<file path="config.mk">
export PLATFORM = asap7
export DESIGN_NAME = writeback_mux
export DESIGN_NICKNAME = d
export VERILOG_FILES = /design/src/rtl/writeback_mux.sv
export SDC_FILE = /design/constraint.sdc
export NUM_CORES = 1
export LEC_CHECK = 0
export ABC_CLOCK_PERIOD_IN_PS = 290
export BUFFER_PORTS_ARGS = -buffer_cell BUFx2_ASAP7_75t_R
export CORE_MARGIN = 2
export CORE_UTILIZATION = 50
export CORNER = BC
export CTS_BUF_LIST = BUFx8_ASAP7_75t_R
export DETAILED_ROUTE_END_ITERATION = 16
export PLACE_DENSITY_LB_ADDON = 0.2
export SYNTH_ARGS = -nofsm -noshare
export SYNTH_HDL_FRONTEND = slang
export SYNTH_SLANG_ARGS = --single-unit
export TNS_END_PERCENT = 5
</file>
<file path="constraint.sdc">
# times in ps, capacitances in fF
create_clock -name clk -period 290 [get_ports clk]
set_input_delay 58 -clock clk [delete_from_list [all_inputs] [get_ports clk]]
set_output_delay 58 -clock clk [all_outputs]
set_load 10 [all_outputs]
</file>
<file path="src/rtl/writeback_mux.sv">
`default_nettype none
// ============================================================================
// Module      : writeback_mux
// Description : Writeback source select with write-enable gating, a one-entry
//               registered bypass record of the last committed write, and a
//               committed-write counter.
// Revision    : 1.0 - initial release
// ============================================================================
module writeback_mux #(
  parameter int DATA_WIDTH = 32,
  parameter bit HAS_CSR    = 1'b1
) (
  input  logic                  clk,
  input  logic                  rst_n,
  input  logic [DATA_WIDTH-1:0] alu_result,
  input  logic [DATA_WIDTH-1:0] load_rdata,
  input  logic [DATA_WIDTH-1:0] pc_plus4,
  input  logic [DATA_WIDTH-1:0] csr_rdata,
  input  logic [1:0]            wb_sel,
  input  logic                  regwrite_in,
  input  logic                  kill_wb,
  input  logic [4:0]            rd_in,
  output logic [DATA_WIDTH-1:0] rd_wdata,
  output logic                  regwrite_out,
  output logic [4:0]            rd_out,
  output logic                  fwd_valid,
  output logic [4:0]            fwd_rd,
  output logic [DATA_WIDTH-1:0] fwd_wdata,
  output logic [31:0]           wb_count
);

  logic [DATA_WIDTH-1:0] w_csr_src;
  logic                  fwd_valid_q, fwd_valid_d;
  logic [4:0]            fwd_rd_q, fwd_rd_d;
  logic [DATA_WIDTH-1:0] fwd_wdata_q, fwd_wdata_d;
  logic [31:0]           wb_count_q, wb_count_d;

  // CSR source is either passed through or tied to zero when CSRs are absent.
  generate
    if (HAS_CSR) begin : g_csr
      assign w_csr_src = csr_rdata;
    end else begin : g_no_csr
      assign w_csr_src = '0;
    end
  endgenerate

  // Ternary tree so an unknown select propagates as X rather than being
  // silently mapped onto one of the sources.
  assign rd_wdata = wb_sel[1] ? (wb_sel[0] ? w_csr_src  : pc_plus4)
                              : (wb_sel[0] ? load_rdata : alu_result);

  // x0 is hardwired to zero, so writes to it never commit.
  assign regwrite_out = regwrite_in & ~kill_wb & (rd_in != 5'd0);
  assign rd_out       = rd_in;

  // Next-state for the bypass record and the commit counter.
  always_comb begin
    fwd_valid_d = regwrite_out;
    fwd_rd_d    = fwd_rd_q;
    fwd_wdata_d = fwd_wdata_q;
    wb_count_d  = wb_count_q;
    if (regwrite_out) begin
      fwd_rd_d    = rd_in;
      fwd_wdata_d = rd_wdata;
      wb_count_d  = wb_count_q + 32'd1;
    end
  end

  // Bypass record and counter registers with asynchronous clear.
  always_ff @(posedge clk or negedge rst_n) begin
    if (!rst_n) begin
      fwd_valid_q <= 1'b0;
      fwd_rd_q    <= 5'd0;
      fwd_wdata_q <= '0;
      wb_count_q  <= 32'd0;
    end else begin
      fwd_valid_q <= fwd_valid_d;
      fwd_rd_q    <= fwd_rd_d;
      fwd_wdata_q <= fwd_wdata_d;
      wb_count_q  <= wb_count_d;
    end
  end

  assign fwd_valid = fwd_valid_q;
  assign fwd_rd    = fwd_rd_q;
  assign fwd_wdata = fwd_wdata_q;
  assign wb_count  = wb_count_q;

endmodule
`default_nettype wire

</file>
==> metrics, run 1 <==
outcome complete, no violations; number of global-route vias before repair 5627; Initial Util between 50% and 60%; Max FO, Critical Path 51; ratio of routed vias to standard cells slightly above 6; post-synthesis instance area 67.0 µm²; routability congestion estimate 0.564; total number of placement rows 42; DR DRC count 0; time the final worst path needs with I/O delays and setup around 260 ps; length of routed M3 wiring just over 800 µm; WS Path Type in2out; Setup Fix Bufs, Post-CTS 0; area delta synth->final 36.0%; critical path startpoint category input port; number of fill cells approximately 760; sequential cell area fraction in the yosys report 39.6%; most area-consuming cells after synthesis DFFASRHQNx1_ASAP7_75t_R 40%, AND2x2_ASAP7_75t_R 9.1%, AO21x1_ASAP7_75t_R 9.0%; Die Outline Area 243 µm²; width of the die approximately 16 µm; all-layer global routing usage 9.38%; Ports 247; quantity of gates resized following cts 0; setup clock skew after layout 3.18 ps; overflow left after global routing 0; count of maximum capacitance violations 0; initial DRC count 73; maximum clock frequency 3870 MHz; share of the clock period used by the worst path 89.0%; wire length per cell 2.00 µm; number of instances in the synthesized netlist 559; Reg area 26.5 µm²; final count of pins violating max slew 0; total of endpoints with negative setup slack in the final report 0; Worst-Skew Late Latency about 41 ps; Die Height 15.6 µm; first-pass GRT wire length 2.91 mm; post-layout worst setup margin 31.9 ps; sum of routed wire length over all layers 1.90 mm; clock root cell BUFx8_ASAP7_75t_R; number of cells on the worst reg-to-reg path 5; placeable core region 130 µm²; power density over the cells 15400 nW/µm²; Multi-input gate area ~32 µm²; clock buffer count from CTS 9; share of final-layout standard cells stronger than drive strength 1 50.2%; post-synthesis average cell area around 0.12 µm²; H-tree Lvls 3; Port Buf Inserts 246; Warnings, synthesis 1; antenna-violating nets left 0; slew at the pin closest to its max-slew limit 128 ps; Detail Route M4 WL 349 µm; Max-slew headroom about 60%; number of diodes 0; RSZ-0062 raised after global routing no; static leakage power 48.0 nW; number of iterations in the first detailed-routing pass 4; hold-fix buffer count after cts 0; wire length on M2 531 µm; Clock Pin Slew Worst Setup and Hold Paths 14 ps; maximum number of pins on one net before global-route repair between 50 and 60; post-detail-place hpwl ~1.6 mm; share of Yosys cell area claimed by the top area cell type 39.6%; Vias 5727; Req. time, crit path 232 ps; Peak supply drop just under 7 mV; Setup Total Neg Slack 0 ps; Synth area leader DFFASRHQNx1_ASAP7_75t_R; HP Class in2async; setup slack after placement about 38 ps; data arrival time of the critical path between 200 and 250 ps; distinct cell type count after synthesis 22; total number of nets in the final design 999; clock buffer depth 2; crit end category primary output; count of state elements after synthesis 70; clock tree from TritonCTS done; total count of hold-check failures in the final report 0; TritonCTS sink count 70
[worst paths after layout]
check	from	end	slack (ps)
setup / recovery	wb_sel[1]	rd_wdata[23]	32
hold reg to reg	wb_count[31]	wb_count[31]	42
min in group clk	rd_in[1]	fwd_rd[1]	34
max in group asynchronous	rst_n	wb_count[4]	185
setup reg to reg	wb_count[0]	wb_count[21]	56
hold / removal	rst_n	wb_count[23]	34
[worst max-delay path, cell delays in order]
cell and delay (ps):
BUFx2_ASAP7_75t_R 15, BUFx6f_ASAP7_75t_R 24, AND2x2_ASAP7_75t_R 28, AO21x1_ASAP7_75t_R 16, OA21x2_ASAP7_75t_R 18, BUFx2_ASAP7_75t_R 25
[layout make-up]
type	count	share of cell area, %
multi-input cells	317	35.0
tie cells	70	3.36
well taps	84	2.69
repair buffers	255	20.9
flip-flops and latches	70	29.1
inverters	137	6.57
clock inverters	6	0.496
clock buffers	10	1.92
[synth_stat cells]
library cell / count
NAND2x1_ASAP7_75t_R: 32
NAND3x1_ASAP7_75t_R: 1
OR2x2_ASAP7_75t_R: 6
NOR2x1_ASAP7_75t_R: 2
XNOR2x1_ASAP7_75t_R: 5
AO21x1_ASAP7_75t_R: 69
BUFx2_ASAP7_75t_R: 33
OA211x2_ASAP7_75t_R: 32
OR3x2_ASAP7_75t_R: 1
AO32x1_ASAP7_75t_R: 1
AND2x2_ASAP7_75t_R: 70
OR4x1_ASAP7_75t_R: 10
OA21x2_ASAP7_75t_R: 32
BUFx6f_ASAP7_75t_R: 1
XNOR2x2_ASAP7_75t_R: 23
INVx1_ASAP7_75t_R: 137
TIEHIx1_ASAP7_75t_R: 1
OAI21x1_ASAP7_75t_R: 3
OR5x1_ASAP7_75t_R: 10
OR3x1_ASAP7_75t_R: 18
AND3x1_ASAP7_75t_R: 2
DFFASRHQNx1_ASAP7_75t_R: 70
[cells in the final DEF, fill, tap and decap left out, types with 10 or more instances in the layout]
cell	Yosys	layout
OA21x2_ASAP7_75t_R	32	32
OR5x1_ASAP7_75t_R	10	10
XNOR2x2_ASAP7_75t_R	23	23
BUFx8_ASAP7_75t_R	0	10
OR4x1_ASAP7_75t_R	10	10
DFFASRHQNx1_ASAP7_75t_R	70	70
NAND2x1_ASAP7_75t_R	32	32
INVx1_ASAP7_75t_R	137	138
AO21x1_ASAP7_75t_R	69	69
BUFx2_ASAP7_75t_R	33	246
AND2x2_ASAP7_75t_R	70	70
OA211x2_ASAP7_75t_R	32	32
TIEHIx1_ASAP7_75t_R	1	70
OR3x1_ASAP7_75t_R	18	18
[through the flow]
| stage | area, µm² | hold slack, ps | power (W) | util [%] | std cells |
|---|---|---|---|---|---|
| after floorplan | 70.0 | 41.1 | 0.000934 | - | 628 |
| after global placement | 88.9 | 41.9 | 0.00110 | 68.2 | 933 |
| after detailed placement | 88.9 | 42.2 | 0.00110 | 68.2 | 933 |
| after CTS | 91.1 | 33.5 | 0.00141 | 69.9 | 949 |
| after global routing | 91.1 | 32.0 | 0.00144 | 69.9 | 949 |
| final | 91.1 | 33.6 | 0.00140 | 69.9 | 949 |
[cell families (layout without fill, tap and decap cells)]
| kind of cell | count (synthesis) | count (layout) | synth area share (%) |
|---|---|---|---|
| buffers and inverters | 171 | 408 | 12.8 |
| AND/OR/NAND/NOR | 152 | 152 | 20.6 |
| AO/OA/AOI/OAI | 137 | 137 | 20.1 |
| flip-flops | 70 | 70 | 39.6 |
| XOR/XNOR | 28 | 28 | 6.81 |
| other | 1 | 70 | 0.0653 |
[flip-flops by register name, summed over array words and instances (netlist names)]
signal,count
fwd_wdata,32
fwd_rd,5
wb_count,32
fwd_valid,1
[routing by layer]
layer  track usage (%)  part of all wire [%]
M4                8.16                    18
M5                5.90                    10
M2                15.0                    28
M3                17.7                    43
M7                   0                     0
M6                   0                     0
[power by group]
part / switching, W / internal, W / leakage (nW)
clock: 0.000145 / 0.000166 / 1.83
sequential: 0.0000358 / 0.000367 / 7.99
combinational: 0.000438 / 0.000249 / 38.1
No activity file was read; power rests on OpenSTA's default activity.
==> inputs of run 2 (changes only) <==
--- a/config.mk
+++ b/config.mk
@@ -5,7 +5,7 @@
 export SDC_FILE = /design/constraint.sdc
 export NUM_CORES = 1
 export LEC_CHECK = 0
-export ABC_CLOCK_PERIOD_IN_PS = 290
+export ABC_CLOCK_PERIOD_IN_PS = 278
 export BUFFER_PORTS_ARGS = -buffer_cell BUFx2_ASAP7_75t_R
 export CORE_MARGIN = 2
 export CORE_UTILIZATION = 50
==> constraint.sdc (replaced) <==
# times in ps, capacitances in fF
create_clock -name clk -period 278 [get_ports clk]
set_input_delay 55.6 -clock clk [delete_from_list [all_inputs] [get_ports clk]]
set_output_delay 55.6 -clock clk [all_outputs]
set_load 10 [all_outputs]
==> run 2 against run 1 <==
Net effect: power up 4.6%; critical path depth unchanged; register-to-register slack got worse by 17 ps; die area is the same; clock power increased by 4%; sequential power grew 4%.
==> metrics, run 2 (synthesized netlist as in run 1, its figures left out) <==
origin of the critical flop-to-flop path wb_count[0] (unchanged); power density over the cells 16000 nW/µm² (was 15400 nW/µm²); biggest cell delay along the critical path 31 ps (was 28 ps); sum of routed wire length over all layers 1.98 mm (was 1.90 mm); area delta synth->final 36.4% (was 36.0%); Port Buf Inserts 246 (unchanged); initial DRC count 102 (was 73); antenna-violating nets left 0 (unchanged); total of endpoints with negative setup slack in the final report 0 (unchanged); Clock Pin Slew Worst Setup and Hold Paths 12 ps (was 14 ps); first-pass GRT wire length 3.00 mm (was 2.91 mm); Peak supply drop 7.47 mV (was 6.80 mV); Worst-Skew Late Latency 40 ps (was 41 ps); maximum clock frequency 3900 MHz; overflow left after global routing 0 (unchanged); total number of nets in the final design 1001 (was 999); static leakage power 48.2 nW (was 48.0 nW); quantity of gates resized following cts 0 (unchanged); hold-fix buffer count after cts 0 (unchanged); clock tree from TritonCTS done (unchanged); Die Height 15.6 µm (unchanged); critical path startpoint category input port (unchanged); slew at the pin closest to its max-slew limit 123 ps (was 128 ps); final core area utilization 70.1% (was 69.9%); Setup Total Neg Slack 0 ps (unchanged); number of diodes 0 (unchanged); cell repeated most along the worst path BUFx2_ASAP7_75t_R (unchanged); routability congestion estimate 0.566 (was 0.564); clock buffer count from CTS 9 (unchanged); post-detail-place hpwl 1.66 mm (was 1.61 mm); Setup Fix Bufs, Post-CTS 0 (unchanged); Max-slew headroom 61.5% (was 60.0%); switching part of the total power 44.3% (was 44.2%); TritonCTS sink count 70 (unchanged); width of the die 15.6 µm (unchanged); number of cells on the worst reg-to-reg path 5 (unchanged); final count of pins violating max slew 0 (unchanged); maximum number of pins on one net before global-route repair 65 (was 52); total number of placement rows 42 (unchanged); DR DRC count 0 (unchanged); library cell contributing the largest single delay on the critical path BUFx3_ASAP7_75t_R (was AND2x2_ASAP7_75t_R); placeable core region 130 µm² (unchanged); Ports 247 (unchanged); data arrival time of the critical path 201 ps (was 200 ps); ratio of routed vias to standard cells 6.22 (was 6.03); number of iterations in the first detailed-routing pass 3 (was 4); clock root cell BUFx8_ASAP7_75t_R (unchanged); cell-internal power 0.000817 W (was 0.000782 W); setup clock skew after layout 2.23 ps (was 3.18 ps); ordered list of cells on the worst path BUFx2 > INVx1 > BUFx3 > AO21x1 > OA21x2 > BUFx2 (was BUFx2 > BUFx6f > AND2x2 > AO21x1 > OA21x2 > BUFx2); switching component of the power 0.000649 W (was 0.000619 W); clock buffer depth 2 (unchanged); number of global-route vias before repair 5735 (was 5627); Die Outline Area 243 µm² (unchanged); Initial Util 51.4% (unchanged); destination of the worst register-to-register timing path wb_count[23] (was wb_count[21]); Vias 5912 (was 5727); Clock Power Share 22.0% (was 22.2%); RSZ-0062 raised after global routing no (unchanged); H-tree Lvls 3 (unchanged); combinational cell fraction of total power 49.2% (was 49.1%); total count of hold-check failures in the final report 0 (unchanged); Reg2Reg Setup Slack 39 ps (was 56 ps); WS Path Type in2out (unchanged); all-layer global routing usage 9.64% (was 9.38%); time the final worst path needs with I/O delays and setup approximately 260 ps; Req. time, crit path 222 ps (was 232 ps); Max FO, Critical Path 32 (was 51); share of final-layout standard cells stronger than drive strength 1 50.3% (was 50.2%); outcome complete, no violations (unchanged); count of maximum capacitance violations 0 (unchanged); most common library cell in the layout ignoring fill and taps BUFx2_ASAP7_75t_R (unchanged); HP Class in2async (unchanged); crit end category primary output (unchanged); wire length per cell 2.08 µm (was 2.00 µm); leading cell types in the layout, fill and taps excluded 246 x BUFx2_ASAP7_75t_R, 138 x INVx1_ASAP7_75t_R, 70 x AND2x2_ASAP7_75t_R, 70 x DFFASRHQNx1_ASAP7_75t_R, 70 x TIEHIx1_ASAP7_75t_R (unchanged); share of the clock period used by the worst path 92.3%; part of the power in registers 28.7% (was 28.8%)
[run 2: changes by cell type in the layout (fill, tap and decap cells not counted), sizes merged]
cell / change
BUF: +2
[run 2: power groups by stage]
| stage | combinational [W] | clock (W) | sequential [W] |
|---|---|---|---|
| 4_1_cts | 0.000727 | 0.000326 | 0.000422 |
| 3_3_place_gp | 0.000720 | 0 | 0.000425 |
| 6_report | 0.000722 | 0.000323 | 0.000421 |
| 3_5_place_dp | 0.000726 | 0 | 0.000428 |
| 2_1_floorplan | 0.000553 | 0 | 0.000422 |
| 5_1_grt | 0.000747 | 0.000338 | 0.000425 |
[run 2: worst max-delay path by stage]
stage                     startpoint            to  cells after the start
final                      wb_sel[1]  rd_wdata[17]                      6
after global routing       wb_sel[1]  rd_wdata[17]                      6
after CTS                  wb_sel[1]  rd_wdata[25]                      7
after detailed placement   wb_sel[1]  rd_wdata[25]                      7
after global placement     wb_sel[1]  rd_wdata[17]                      6
after floorplan            wb_sel[1]  rd_wdata[22]                      6
[run 2: cell type report]
type	instances	area [µm²]
clock inverter	6	0.452
clock buffer	10	1.75
inverter	137	5.99
multi-input combinational	317	31.9
tap	84	2.45
tie	70	3.06
sequential	70	26.5
timing repair buffer	257	19.3
fill	723	39.0
[run 2: critical path, delay by kind of cell]
kind / cells / cell delay, ps
buffers and inverters: 4 / 90
AO/OA/AOI/OAI: 2 / 43
[run 2: per-stage QoR]
stage	area (µm²)	total power, W	hold slack, ps	worst slack [ps]	std cells
2_1_floorplan	70.0	0.000975	38.7	38.1	628
6_report	91.4	0.00147	27.5	21.5	951
3_3_place_gp	89.2	0.00115	41.9	27.5	935
5_1_grt	91.4	0.00151	31.1	16.9	951
4_1_cts	91.4	0.00147	31.8	26.0	951
3_5_place_dp	89.2	0.00115	42.7	26.1	935
[run 2: layer usage]
metal / up-vias / GRT usage, % / routed length [µm]
M5: 0 / 5.64 / 195
M4: 150 / 7.80 / 340
M1: 2281 / - / -
M2: 3031 / 15.4 / 551
M7: - / 0 / 0
M3: 450 / 19.0 / 892
M6: 0 / 0 / 0
==> inputs of run 3 (changes only) <==
--- a/config.mk
+++ b/config.mk
@@ -5,6 +5,7 @@
 export SDC_FILE = /design/constraint.sdc
 export NUM_CORES = 1
 export LEC_CHECK = 0
+export ABC_AREA = 1
 export ABC_CLOCK_PERIOD_IN_PS = 278
 export BUFFER_PORTS_ARGS = -buffer_cell BUFx2_ASAP7_75t_R
 export CORE_MARGIN = 2
@@ -13,6 +14,7 @@
 export CTS_BUF_LIST = BUFx8_ASAP7_75t_R
 export DETAILED_ROUTE_END_ITERATION = 16
 export PLACE_DENSITY_LB_ADDON = 0.2
+export SKIP_CTS_REPAIR_TIMING = 1
 export SYNTH_ARGS = -nofsm -noshare
 export SYNTH_HDL_FRONTEND = slang
 export SYNTH_SLANG_ARGS = --single-unit
==> run 3 against run 2 <==
Net effect: maximum frequency down 5.0%; combinational power down 4.4%; register-to-register slack better by 47 ps; final cell count up 6.9%; synthesized cell count up 11%; setup slack worse by 13 ps; die area up 8.8%; sequential share of layout area down 2.1 points.
==> metrics, run 3 <==
cell-internal power 0.000775 W (was 0.000817 W); Die Outline Area 264 µm² (was 243 µm²); final count of pins violating max slew 0 (unchanged); count of state elements after synthesis 70 (unchanged); share of final-layout standard cells stronger than drive strength 1 37.4% (was 50.3%); ordered list of cells on the worst path BUFx2 > INVx1 > BUFx3 > AO21x1 > AND2x2 > BUFx2 (was BUFx2 > INVx1 > BUFx3 > AO21x1 > OA21x2 > BUFx2); all-layer global routing usage 9.55% (was 9.64%); Max-slew headroom 64.2% (was 61.5%); overflow left after global routing 0 (unchanged); number of fill cells 813 (was 723); Setup Total Neg Slack 0 ps (unchanged); HP Class in2reg (was in2async); H-tree Lvls 3 (unchanged); number of cells on the worst reg-to-reg path 6 (was 5); cell count of the worst hold path 2; number of global-route vias before repair 6158 (was 5735); Port Buf Inserts 246 (unchanged); number of diodes 0 (unchanged); number of instances in the synthesized netlist 619 (was 559); Clock Power Share 21.8% (was 22.0%); library cell contributing the largest single delay on the critical path BUFx3_ASAP7_75t_R (unchanged); placeable core region 144 µm² (was 130 µm²); maximum number of pins on one net before global-route repair 71 (was 65); Worst-Skew Late Latency 40 ps (about the same); post-detail-place hpwl 1.81 mm (was 1.66 mm); total number of nets in the final design 1063 (was 1001); post-synthesis instance area 75.0 µm² (was 67.0 µm²); origin of the critical flop-to-flop path wb_count[1] (was wb_count[0]); clock buffer depth 2 (unchanged); Vias 6242 (was 5912); wire length on M2 612 µm (was 551 µm); most area-consuming cells after synthesis DFFASRHQNx1_ASAP7_75t_R 35%, AO21x1_ASAP7_75t_R 16%, NOR2x1_ASAP7_75t_R 11% (was DFFASRHQNx1_ASAP7_75t_R 40%, AND2x2_ASAP7_75t_R 9.1%, AO21x1_ASAP7_75t_R 9.0%); Post-synth top cells 135 x AO21x1_ASAP7_75t_R, 119 x INVx1_ASAP7_75t_R, 94 x NOR2x1_ASAP7_75t_R (was 137 x INVx1_ASAP7_75t_R, 70 x AND2x2_ASAP7_75t_R, 70 x DFFASRHQNx1_ASAP7_75t_R); width of the die 16.2 µm (was 15.6 µm); M2 GRT Util 16.5% (was 15.4%); post-layout worst setup margin 8.08 ps (was 21.5 ps); Detail Route M4 WL 362 µm (was 340 µm); crit end category primary output (unchanged); time the final worst path needs with I/O delays and setup 270 ps (was 257 ps); wire length per cell 2.07 µm (was 2.08 µm); start point of the worst hold path rd_in[3]; Clock Pin Slew Worst Setup and Hold Paths 11 ps (was 12 ps); sum of routed wire length over all layers 2.11 mm (was 1.98 mm); busiest layer in global routing M3 (unchanged); post-synthesis average cell area 0.121 µm² (was 0.120 µm²); switching component of the power 0.000643 W (was 0.000649 W); Synth area leader DFFASRHQNx1_ASAP7_75t_R (unchanged); worst setup path startpoint wb_sel[0] (was wb_sel[1]); count of maximum capacitance violations 0 (unchanged); outcome complete, no violations (unchanged); initial DRC count 172 (was 102); share of Yosys cell area claimed by the top area cell type 35.4% (was 39.6%); total of endpoints with negative setup slack in the final report 0 (unchanged); cell type group with the largest total delay on the critical path buffers and inverters (unchanged); static leakage power 50.4 nW (was 48.2 nW); setup slack after placement 18.6 ps (was 26.1 ps); Req. time, crit path 222 ps (about the same); biggest cell delay along the critical path 30 ps (was 31 ps); routability congestion estimate 0.596 (was 0.566); total number of placement rows 44 (was 42); number of iterations in the first detailed-routing pass 4 (was 3); clock tree from TritonCTS done (unchanged); Die Height 16.2 µm (was 15.6 µm); switching part of the total power 45.4% (was 44.3%); Ports 247 (unchanged); power density over the cells 14400 nW/µm² (was 16000 nW/µm²); part of the power in registers 29.5% (was 28.7%); Initial Util 51.9% (was 51.4%); antenna-violating nets left 0 (unchanged); WS Path Type in2out (unchanged); sequential cell area fraction in the yosys report 35.4% (was 39.6%); data arrival time of the critical path 214 ps (was 201 ps); DR DRC count 0 (unchanged); Peak supply drop 5.03 mV (was 7.47 mV); most common library cell in the layout ignoring fill and taps BUFx2_ASAP7_75t_R (unchanged); destination of the worst register-to-register timing path wb_count[28] (was wb_count[23]); setup clock skew after layout 1.97 ps (was 2.23 ps); global routing usage on M4 7.66% (was 7.80%); total count of hold-check failures in the final report 0 (unchanged); leading cell types in the layout, fill and taps excluded 246 x BUFx2_ASAP7_75t_R, 135 x AO21x1_ASAP7_75t_R, 121 x INVx1_ASAP7_75t_R, 94 x NOR2x1_ASAP7_75t_R (was 246 x BUFx2_ASAP7_75t_R, 138 x INVx1_ASAP7_75t_R, 70 x AND2x2_ASAP7_75t_R, 70 x DFFASRHQNx1_ASAP7_75t_R, 70 x TIEHIx1_ASAP7_75t_R); cell repeated most along the worst path BUFx2_ASAP7_75t_R (unchanged); most repeated cell in the gate-level netlist after synthesis AO21x1_ASAP7_75t_R (was INVx1_ASAP7_75t_R); maximum clock frequency 3700 MHz (was 3900 MHz); critical path startpoint category input port (unchanged); length of routed M3 wiring 946 µm (was 892 µm); distinct cell type count after synthesis 23 (was 22); Max FO, Critical Path 41 (was 32); slew at the pin closest to its max-slew limit 115 ps (was 123 ps); number of buffer and inverter instances along the worst setup path 4 (unchanged); combinational cell fraction of total power 48.6% (was 49.2%); clock root cell BUFx8_ASAP7_75t_R (unchanged); ratio of routed vias to standard cells 6.14 (was 6.22); RSZ-0062 raised after global routing no (unchanged); share of the clock period used by the worst path 97.1% (was 92.3%); end of the worst hold path fwd_rd[3]; fraction of registers with async set or reset after synthesis 100% (unchanged); clock buffer count from CTS 9 (unchanged); TritonCTS sink count 70 (unchanged); Warnings, synthesis 1 (unchanged); area delta synth->final 31.7% (was 36.4%); M3 usage in global routing 18.0% (was 19.0%); first-pass GRT wire length 3.22 mm (was 3.00 mm); Reg2Reg Setup Slack 85 ps (was 39 ps); most used flip-flop cell after synthesis DFFASRHQNx1_ASAP7_75t_R (unchanged)
## run 3: cell types whose count changed after synthesis, moves of 20 or more
cell                 previous run  this run
XOR2x2_ASAP7_75t_R              0        29
AOI21x1_ASAP7_75t_R             0        33
OA211x2_ASAP7_75t_R            32         0
AO21x1_ASAP7_75t_R             69       135
BUFx2_ASAP7_75t_R              33        13
XNOR2x2_ASAP7_75t_R            23         0
NOR2x1_ASAP7_75t_R              2        94
OA21x2_ASAP7_75t_R             32         0
AND2x2_ASAP7_75t_R             70        28
## run 3: power by group through the flow
stage	combinational (W)	sequential [W]	clock [W]
floorplan	0.000533	0.000419	0
global placement	0.000690	0.000424	0
detailed placement	0.000693	0.000425	0
CTS	0.000695	0.000419	0.000313
global route	0.000714	0.000423	0.000327
finish	0.000690	0.000419	0.000310
## run 3: logic make-up (layout without fill, tap and decap cells)
logic type	after synthesis	in the layout	share of synthesized area (%)
other cells	1	70	0.0583
flops	70	70	35.4
buf+inv	155	396	11.5
compound gates	171	171	21.4
xor+xnor	29	29	6.20
simple gates	193	193	25.5
## run 3: how the worst max path moves through the flow
stage	slack (ps)	cells past startpoint	to
after CTS	20	6	rd_wdata[16]
after global placement	23	6	rd_wdata[12]
final	8	6	rd_wdata[16]
after global routing	9	6	rd_wdata[16]
after floorplan	72	6	rd_wdata[11]
after detailed placement	19	6	rd_wdata[16]
## run 3: metal layers
metal / share of wire [%] / vias up
M1: - / 2438
M7: 0 / -
M4: 17 / 155
M5: 8.7 / 2
M6: 0 / 0
M2: 29 / 3172
M3: 45 / 475
## run 3: cell type report
cell class	instances	area, µm²	area share [%]
multi-input combinational	393	39.7	40.3
sequential	70	26.5	26.9
timing repair buffer	259	19.4	19.6
inverter	121	5.34	5.41
tie	70	3.06	3.10
tap	88	2.57	2.60
clock buffer	10	1.75	1.77
clock inverter	6	0.350	0.355
## run 3: metrics by stage
| step | instances | hold WS [ps] | util (%) | total power (W) | instance area (µm²) |
|---|---|---|---|---|---|
| 2_1_floorplan | 688 | 38.7 | - | 0.000952 | 78.0 |
| 3_3_place_gp | 1001 | 46.6 | 66.9 | 0.00111 | 96.6 |
| 3_5_place_dp | 1001 | 47.1 | 66.9 | 0.00112 | 96.6 |
| 4_1_cts | 1017 | 30.5 | 68.4 | 0.00143 | 98.7 |
| 5_1_grt | 1017 | 28.8 | 68.4 | 0.00146 | 98.7 |
| 6_report | 1017 | 31.2 | 68.4 | 0.00142 | 98.7 |
